[config.mk]
export PLATFORM = asap7
export DESIGN_NAME = empacotador_matriz
export DESIGN_NICKNAME = d
export VERILOG_FILES = /design/src/rtl/empacotador_matriz.sv
export SDC_FILE = /design/constraint.sdc
export NUM_CORES = 1
export LEC_CHECK = 0
export ABC_AREA = 1
export BUFFER_PORTS_ARGS = -buffer_cell BUFx2_ASAP7_75t_R
export CAP_MARGIN = 20
export CORE_UTILIZATION = 55
export CORNER = BC
export CTS_BUF_LIST = BUFx16f_ASAP7_75t_R
export CTS_CLUSTER_DIAMETER = 30
export DETAILED_ROUTE_END_ITERATION = 8
export MAX_ROUTING_LAYER = M5
export PLACE_DENSITY = 0.76
export SETUP_SLACK_MARGIN = 5.0
export SYNTH_ARGS = -nofsm -noshare
export SYNTH_HDL_FRONTEND = slang
export SYNTH_SLANG_ARGS = --single-unit
[constraint.sdc]
# times in ps, capacitances in fF
create_clock -name clk -period 325 [get_ports clk]
set_clock_uncertainty 10 [all_clocks]
set_input_delay 32.5 -clock clk [delete_from_list [all_inputs] [get_ports clk]]
set_output_delay 32.5 -clock clk [all_outputs]
set_load 10 [all_outputs]
[src/rtl/empacotador_matriz.sv]
// Stream-to-matrix packer: gathers DIM*DIM signed elements in row-major order
// and presents them as one packed bus, with an assembly stage and an output stage.
module empacotador_matriz #(
  parameter int ELEM_W = 8,
  parameter int DIM    = 5
) (
  input  logic                        clk,
  input  logic                        reset,
  input  logic [ELEM_W-1:0]           in_elem,
  input  logic                        in_valid,
  input  logic                        in_last,
  output logic                        in_ready,
  output logic [ELEM_W*DIM*DIM-1:0]   matriz_A,
  output logic                        out_valid,
  input  logic                        out_ready,
  output logic                        err_frame
);

  localparam int N     = DIM * DIM;
  localparam int W     = ELEM_W * N;
  localparam int IDX_W = (N > 1) ? $clog2(N) : 1;
  localparam logic [IDX_W-1:0] LAST_IDX = IDX_W'(N - 1);

  typedef enum logic {
    COLLECT = 1'b0,
    FULL    = 1'b1
  } state_t;

  state_t           state_q, state_d;
  logic [IDX_W-1:0] idx_q, idx_d;
  logic [W-1:0]     asm_q, asm_d;
  logic [W-1:0]     mat_q, mat_d;
  logic             out_valid_q, out_valid_d;
  logic             err_q, err_d;
  logic [W-1:0]     asm_wr;
  logic             accept;
  logic             out_free;
  logic             out_hs;

  // in_ready comes from registered state only; reset gates it so nothing is taken mid-reset
  assign in_ready  = (state_q == COLLECT) && !reset;
  assign accept    = in_valid && in_ready;
  assign out_free  = !out_valid_q || out_ready;
  assign out_hs    = out_valid_q && out_ready;
  assign matriz_A  = mat_q;
  assign out_valid = out_valid_q;
  assign err_frame = err_q;

  // Assembly image with the incoming element dropped into the current slot
  always_comb begin
    asm_wr = asm_q;
    asm_wr[idx_q*ELEM_W +: ELEM_W] = in_elem;
  end

  // Next-state logic for the packer FSM, index, buffers and framing flag
  always_comb begin
    state_d = state_q;
    idx_d   = idx_q;
    asm_d   = asm_q;
    mat_d   = mat_q;
    err_d   = err_q;
    if (out_hs) begin
      out_valid_d = 1'b0;
    end else begin
      out_valid_d = out_valid_q;
    end

    case (state_q)
      COLLECT: begin
        if (accept) begin
          if (idx_q == LAST_IDX) begin
            // A full matrix without its in_last marker is still emitted, but flagged
            asm_d = asm_wr;
            idx_d = {IDX_W{1'b0}};
            if (!in_last) begin
              err_d = 1'b1;
            end else begin
              err_d = err_q;
            end
            if (out_free) begin
              mat_d       = asm_wr;
              out_valid_d = 1'b1;
              state_d     = COLLECT;
            end else begin
              state_d = FULL;
            end
          end else if (in_last) begin
            idx_d = {IDX_W{1'b0}};
            err_d = 1'b1;
          end else begin
            asm_d = asm_wr;
            idx_d = idx_q + IDX_W'(1);
          end
        end else begin
          idx_d = idx_q;
        end
      end
      FULL: begin
        if (out_free) begin
          mat_d       = asm_q;
          out_valid_d = 1'b1;
          state_d     = COLLECT;
        end else begin
          state_d = FULL;
        end
      end
      default: begin
        state_d = COLLECT;
        idx_d   = {IDX_W{1'b0}};
      end
    endcase
  end

  // State and datapath registers with synchronous reset
  always_ff @(posedge clk) begin
    if (reset) begin
      state_q     <= COLLECT;
      idx_q       <= {IDX_W{1'b0}};
      asm_q       <= {W{1'b0}};
      mat_q       <= {W{1'b0}};
      out_valid_q <= 1'b0;
      err_q       <= 1'b0;
    end else begin
      state_q     <= state_d;
      idx_q       <= idx_d;
      asm_q       <= asm_d;
      mat_q       <= mat_d;
      out_valid_q <= out_valid_d;
      err_q       <= err_d;
    end
  end

endmodule

-- After elaboration in Yosys (flattened, before gate mapping)
Index checks and enable logic that the tools add are counted.
- bits in registers: 408
- word-level logic and storage cells: 51
- bits of input ports: 13
- shift-type cells: 2
- equal/unequal tests: 7
- reduce and logical (&&, ||, !) cells: 11
- bitwise operators: 1
- add/subtract/negate cells: 2
- mux-type cells: 22
- operator list (kind ; number):
    $mux W200 ; 6
    $pmux W200 S2 ; 1
    $bwmux W200 ; 1
    $shift A8 B34 Y200 const A ; 1
    $shiftx A8 B34 Y200 ; 1
    $neg A8 Y34 ; 1
    $mux W1 ; 10
    $mux W5 ; 2
    $reduce_and A4 Y1 ; 2
    $ne A2 B1 Y1 const B ; 3
    $ne A2 B2 Y1 const B ; 3
    $add A5 B1 Y5 const B ; 1
    $eq A5 B5 Y1 const B ; 1
    $pmux W1 S2 ; 2
    $logic_and A1 B1 Y1 ; 3
    $reduce_and A3 Y1 ; 1
    $logic_not A1 Y1 ; 2
    $reduce_and A2 Y1 ; 1
    $reduce_bool A2 Y1 ; 1
    $logic_or A1 B1 Y1 ; 1
    $not A1 Y1 ; 1

-- Depth between registers and ports, before layout
Gate-level depths: netlist of the first run.
- depth after elaboration: 7
- depth in mapped cells: 11
- mapped depth without buffers: 9

-- Least setup slack after synthesis of the first run
OpenSTA, ideal clock, no wires.
- path type: flip-flop to flip-flop
- start: register state_q
- end: register asm_q[120]
- slack: 55.2 ps
- stages on the path, launching flop included: 12
- data arrival time: 244.6 ps
- setup time: 15.2 ps
- buffers on the path: 3
- path through: DFFHQNx1 -> BUFx2 -> INVx2 -> NOR2x1 -> AND3x1 -> INVx2 -> NAND2x1 -> INVx1 -> BUFx2 -> BUFx2 -> AO21x1 -> NOR2x1
- longest elaborated chain between the ends: 4
- ends and longest elaborated chain (item ; RTL line ; RTL):
    start, declared ; 29 ; state_t state_q, state_d;
    start signal, assigned ; 124 ; state_q <= state_d;
    $not A1 Y1 (no line) ; -- ;
    $logic_and A1 B1 Y1 ; 41 ; assign in_ready = (state_q == COLLECT) && !reset;
    named net in_ready ; 12 ; output logic in_ready,
    $logic_and A1 B1 Y1 ; 42 ; assign accept = in_valid && in_ready;
    $reduce_and A3 Y1 (no line) ; -- ;
    end signal, assigned ; 119 ; asm_q <= {W{1'b0}};
    end signal, assigned ; 126 ; asm_q <= asm_d;
    end, declared ; 31 ; logic [W-1:0] asm_q, asm_d;
The timed path passes the listed nets, and every way through them passes these cells.
A chain may end at the register's enable or synchronous reset.

-- Worst setup path in the final report of the first run
- start: register state_q
- end: register asm_q[56]
- longest elaborated chain between the ends: 4
- ends and longest elaborated chain (item ; RTL line):
    $not A1 Y1 (no line) * ; --
    $logic_and A1 B1 Y1 ; 41
    $logic_and A1 B1 Y1 ; 42
    $reduce_and A3 Y1 (no line) * ; --
Every way passes the cells marked *; elsewhere a longest branch is shown, timed or not.

==> impl_results.md, run 1 <==
- GRT overflow: 0
- Area occupied by multi-input gates: roughly 210 sq um
- Worst VDD drop: about 5700 uV
- Final Max Tran Viols: 47
- Die ar.: ~760 sq um
- Max FO, Critical Path: 61
- Port bufs: ~220
- Max layer used: M5
- Register area: approximately 120 sq um
- Drt wl/cell: around 2.3 um
- CTS clk-pin slew, worst paths: 15 ps
- Cells on Worst Hold Path: 5
- Yosys Warn Count: 1
- H-tree depth: 1
- Vias: approximately 26,000
- Power, Total: about 3.8 mW
- Number of nets in the layout: 3,193
- CP Capture Type: flop
- Number of global-route vias before repair: 24,000
- Layout area overhead: 6.65%
- CTS Buffer Depth: 3
- Tcrit/Tclk final: 95.9%
- Final TNS setup: 0 ps
- Minimum clock period: 312 ps
- Floorplan row count: between 90 and 100
- Max-capacitance violation count: 0
- Synthesized cell area: 362 sq um
- Clock sinks: a little over 400
- M3 WL: roughly 4000 um
- Core area: around 650 sq um
- Die Y: roughly 28 um
- Worst hold path startpoint: in_last
- Fillers: ~3,500
- Worst hold path class: primary input to flop
- R2R depth: 8
- CTS tree: done
- Top-area cell type share of the netlist area: between 30% and 40%
- GRT Resource Usage Total: 16.2%
- Post-synthesis cell type count: 26
- M4 WL: roughly 730 um
- Critical path type: flop to flop
- RR Endpoint: asm_q[56]
- CTS Buf Count: 23
- Syn Nets: roughly 3,100
- Share of cells above drive strength 1: 17.6%
- Violated checks: max-slew violations
- Final count of negative-setup-slack endpoints: 0
- Area contributors post-synth: DFFHQNx1, OAI21x1, AOI21x1
- Worst path required time: 360 ps
- M2 wire length: around 3000 um
- Via density: around 7.4
- Mapped Cells: 3,087
- Diode count: 0
- Status: complete, but fails checks
- CP Launch Type: flop
- Slew headroom: -8.11%
- Pwr dens: 9970 nW/um^2
- Reg2reg start: state_q
- Final hold violation count: 0
- Leakage: 250 nW
- Syn_area_per_cell: ~0.12 sq um
- # DRC: 0
- Clock root buffer: BUFx16f
- Drt first pass iters: 4
- Post-detail-place hpwl: 5530 um
- Top cell type by total area after synthesis: DFFHQNx1
- Die width: about 28 um
- Initial DRC Count: between 400 and 500
- First-pass GRT wire length: between 10,000 and 15,000 um
- Slew of the pin with the lowest slew margin: approximately 350 ps
- F_max: 3210 MHz
- Arrival @ worst endpoint: 346 ps
- Post-route ant nets: 0
- Initial Utilization: approximately 56%
- Seq/Total Area, Yosys: between 30 and 40%
- Hold EP: err_frame
- IO Count: 216
- Placer congestion estimate: between 0.6 and 0.7
- Clock Latency Late Sink: 64 ps
- R2r setup slk: 13 ps
- Largest net degree at the start of global routing: about 110
- Routed wire length: 8040 um
- Seq cells post-synth: 408
## placed cells by master (no fill, tap or decap), drive strengths merged, types with 34 or more instances in the layout
cell type	instances
OAI21	427
DFFHQN	408
INV	405
NAND2	398
NOR2	389
AOI21	354
BUF	325
AND2	147
AO21	137
AND3	61
OA21	34
## report_power, final
part	switching [mW]	total (mW)	internal, mW
registers	0.0370	1.99	1.95
logic	0.292	0.448	0.156
clock network	0.713	1.41	0.695
## critical path: stages (launching register included)
cell and delay (ps):
DFFHQNx3 59, INVx6 8, NOR2x1 15, AND3x1 27
INVx2 19, NAND2x2 32, BUFx6f 33, OAI21x1 23
AOI21x1 12
## how the worst max path moves through the flow
stage                         from       endpoint  slack, ps  cells after the start
final                      state_q      asm_q[56]         13                      8
after global routing      idx_q[1]  matriz_A[193]         -9                      7
after CTS                 idx_q[4]  matriz_A[193]         14                      6
after detailed placement     reset     asm_q[185]          8                      9
after global placement       reset     asm_q[184]          8                      9
after floorplan            state_q     asm_q[120]         55                     11
## repair_timing
item | CTS | global route
hold buffers | 7 | 0
endpoints found under the setup margin | 0 | 103
gates resized for setup | 0 | 12
setup buffers | 0 | 10
endpoints found under the hold margin | 4 | 0
## registers in the layout, indices dropped and copies added, names as in the netlist
register   cells
state_q        1
matriz_A     200
err_frame      1
out_valid      1
asm_q        200
idx_q          5
## Yosys cell counts, drive strengths merged
cell type / n
OAI21: 427
DFFHQN: 408
NAND2: 398
NOR2: 389
INV: 387
AOI21: 354
BUF: 233
AND2: 147
AO21: 137
AND3: 61
OA21: 34
NOR3: 27
OR4: 19
OR2: 18
AOI211: 17
OR3: 15
OR5: 6
AND5: 5
XOR2: 3
AND4: 1
NAND3: 1
## through the flow
stage	cells	worst slack, ps	util (%)	instance area, sq um	hold slack, ps
after floorplan	3087	55.2	-	362	25.1
after global placement	3374	7.90	57.7	375	25.8
after detailed placement	3374	7.59	57.7	375	26.1
after CTS	3423	13.6	59.2	384	0.314
after global routing	3433	-8.52	59.4	386	4.05
final	3433	13.4	59.4	386	5.71
## final cells by class
class / count / area share, %
multi-input cells: 2059 / 54.1
flip-flops and latches: 408 / 30.9
repair buffers: 301 / 6.49
inverters: 387 / 4.45
clock buffers: 24 / 2.00
well taps: 236 / 1.78
clock inverters: 18 / 0.287
## layer usage
metal,global-route usage [%],vias up
M4,2.25,184
M1,-,10000
M5,2.12,0
M7,-,-
M2,28.9,14100
M3,26.9,1268
M6,-,0
## logic make-up (layout without fill, tap and decap cells)
| logic type | after synthesis | after routing | share of synthesized area, % |
|---|---|---|---|
| xor+xnor | 3 | 3 | 0.133 |
| buf+inv | 620 | 730 | 9.51 |
| flops | 408 | 408 | 32.9 |
| simple gates | 1087 | 1087 | 27.2 |
| compound gates | 969 | 969 | 30.3 |
Note: power is estimated with default switching activity, not from simulation.
==> run 2, diff against run 1 <==
- GPL_TIMING_DRIVEN: not set -> 0
- RECOVER_POWER: not set -> 25
==> impl_results.md, run 2 (synthesized netlist as in run 1, its figures left out) <==
- CTS Buf Count: 23
- Crit path cell chain: BUFx3 -> NAND2x2 -> NOR3x2 -> NAND3x1 -> BUFx3 -> AOI21x1 -> BUFx2 -> BUFx2 -> AND2x2 -> AOI21x1
- GRT overflow: 0
- CP Buf/Inv Count: 4
- Drt first pass iters: 4
- Family with the most delay on the worst path: buffers and inverters
- Commonest cells after routing, fill and taps aside: OAI21x1, BUFx2, DFFHQNx1
- Final TNS setup: 0 ps
- Via density: about 7.6
- Commonest non-fill, non-tap cell in the layout: OAI21x1
- Initial DRC Count: 403
- F_max: around 3400 MHz
- Placer congestion estimate: between 0.7 and 0.8
- Clock sinks: a little over 400
- Die width: 27.6 um
- Pwr dens: 10,000 nW/um^2
- CP Launch Type: flop
- Max FO, Critical Path: 10
- Vias: roughly 27,000
- Status: completed
- Post_cts resized: 0
- Final hold violation count: 0
- Worst hold path class: primary input to flop
- GRT Resource Usage Total: 18.9%
- Clock root buffer: BUFx16f
- Core area: between 600 and 700 sq um
- Number of global-route vias before repair: around 25,000
- Arrival @ worst endpoint: approximately 330 ps
- Layout area overhead: 8.81%
- Routed wire length: 9440 um
- Port bufs: 207
- Clock Latency Late Sink: a little over 70 ps
- Diode count: 0
- Place WS: roughly 33 ps
- Fillers: between 3,000 and 4,000
- M2 wire length: approximately 3300 um
- Post-route ant nets: 0
- Final count of negative-setup-slack endpoints: 0
- Critical path type: flop to flop
- CTS tree: done
- Number of nets in the layout: between 3,000 and 4,000
- CTS clk-pin slew, worst paths: ~15 ps
- Share of cells above drive strength 1: roughly a fifth
- Initial Utilization: 55.7%
- CTS Buffer Depth: 3
- First-pass GRT wire length: about 14,000 um
- Floorplan row count: 94
- M4 WL: roughly 1100 um
- # DRC: 0
- IO Count: ~220
- Leakage: ~250 nW
- Final worst slack: around 29 ps
- Unrepaired setup endpoints after global routing: no
- Tcrit/Tclk final: between 90% and 100%
- Worst stage delay on the critical path: 35 ps
- H-tree depth: 1
- Drt wl/cell: 2.64 um
- Minimum clock period: between 200 and 300 ps
- Slew of the pin with the lowest slew margin: approximately 100 ps
- Post-detail-place hpwl: just over 7000 um
- Die Y: between 20 and 30 um
- Worst path required time: approximately 360 ps
- CP Capture Type: flop
- Final Max Tran Viols: 0
- M3 WL: between 4000 and 5000 um
- CP max stage cell: DFFHQNx1
- Max-capacitance violation count: 0
- Largest net degree at the start of global routing: 25
- Worst VDD drop: around 8000 uV
- Die ar.: ~760 sq um
- Slew headroom: 69.1%
## run 2: cell types whose count changed in the layout (fill, tap and decap cells not counted), sizes merged
cell	previous run	this run
BUF	325	472
INV	405	401
## run 2: layer usage
metal	vias up	track usage (%)	share of wire, %
M1	10300	-	-
M2	14900	32.8	35
M3	1835	31.0	50
M4	257	3.56	11
M5	0	2.72	3.2
M6	0	-	0
M7	-	-	0
## run 2: path summary, 6_finish.rpt
check	slack, ps	to	start	cells past startpoint
max reg2reg	29	matriz_A[68]	idx_q[0]	10
max	29	matriz_A[68]	idx_q[0]	10
min reg2reg	26	asm_q[4]	asm_q[4]	1
min	3	state_q	out_ready	5
## run 2: worst register-to-register path: cells and delay by family, from the launching register on
family | cells | stage delay (ps)
AOI/OAI and AO/OA | 2 | 26
buffers and inverters | 4 | 118
DFF | 1 | 35
and+or+nand+nor | 4 | 92
## run 2: cell type report
| class | instances | area (sq um) | share of cell area (%) |
|---|---|---|---|
| Multi-Input combinational cell | 2059 | 208 | 52.9 |
| Sequential cell | 408 | 119 | 30.2 |
| Buffer | 233 | 17.4 | 4.42 |
| Inverter | 387 | 17.0 | 4.32 |
| Timing Repair Buffer | 212 | 15.5 | 3.93 |
| Clock buffer | 27 | 8.66 | 2.20 |
| Tap cell | 236 | 6.88 | 1.75 |
| Clock inverter | 14 | 0.889 | 0.226 |
## run 2: power breakdown
group / total, mW / switching (mW) / internal, mW
sequential: 1.99 / 0.0368 / 1.95
clock: 1.49 / 0.721 / 0.773
combinational: 0.455 / 0.307 / 0.148
total: 3.94 / 1.07 / 2.87
## run 2: per-stage QoR
step	cells	hold slack, ps	power [mW]	utilization [%]	cell area (sq um)
CTS	3576	4.18	3.93	60.6	394
finish	3576	2.79	3.94	60.6	394
global placement	3530	25.8	2.49	59.1	384
detailed placement	3530	26.3	2.50	59.1	384
global route	3576	6.15	4.00	60.6	394
floorplan	3087	25.1	2.43	-	362
## run 2: repair_timing
item                      in CTS  in global routing
hold buffers                   5                  0
setup buffers                  0                  0
hold endpoints to repair       5                  0
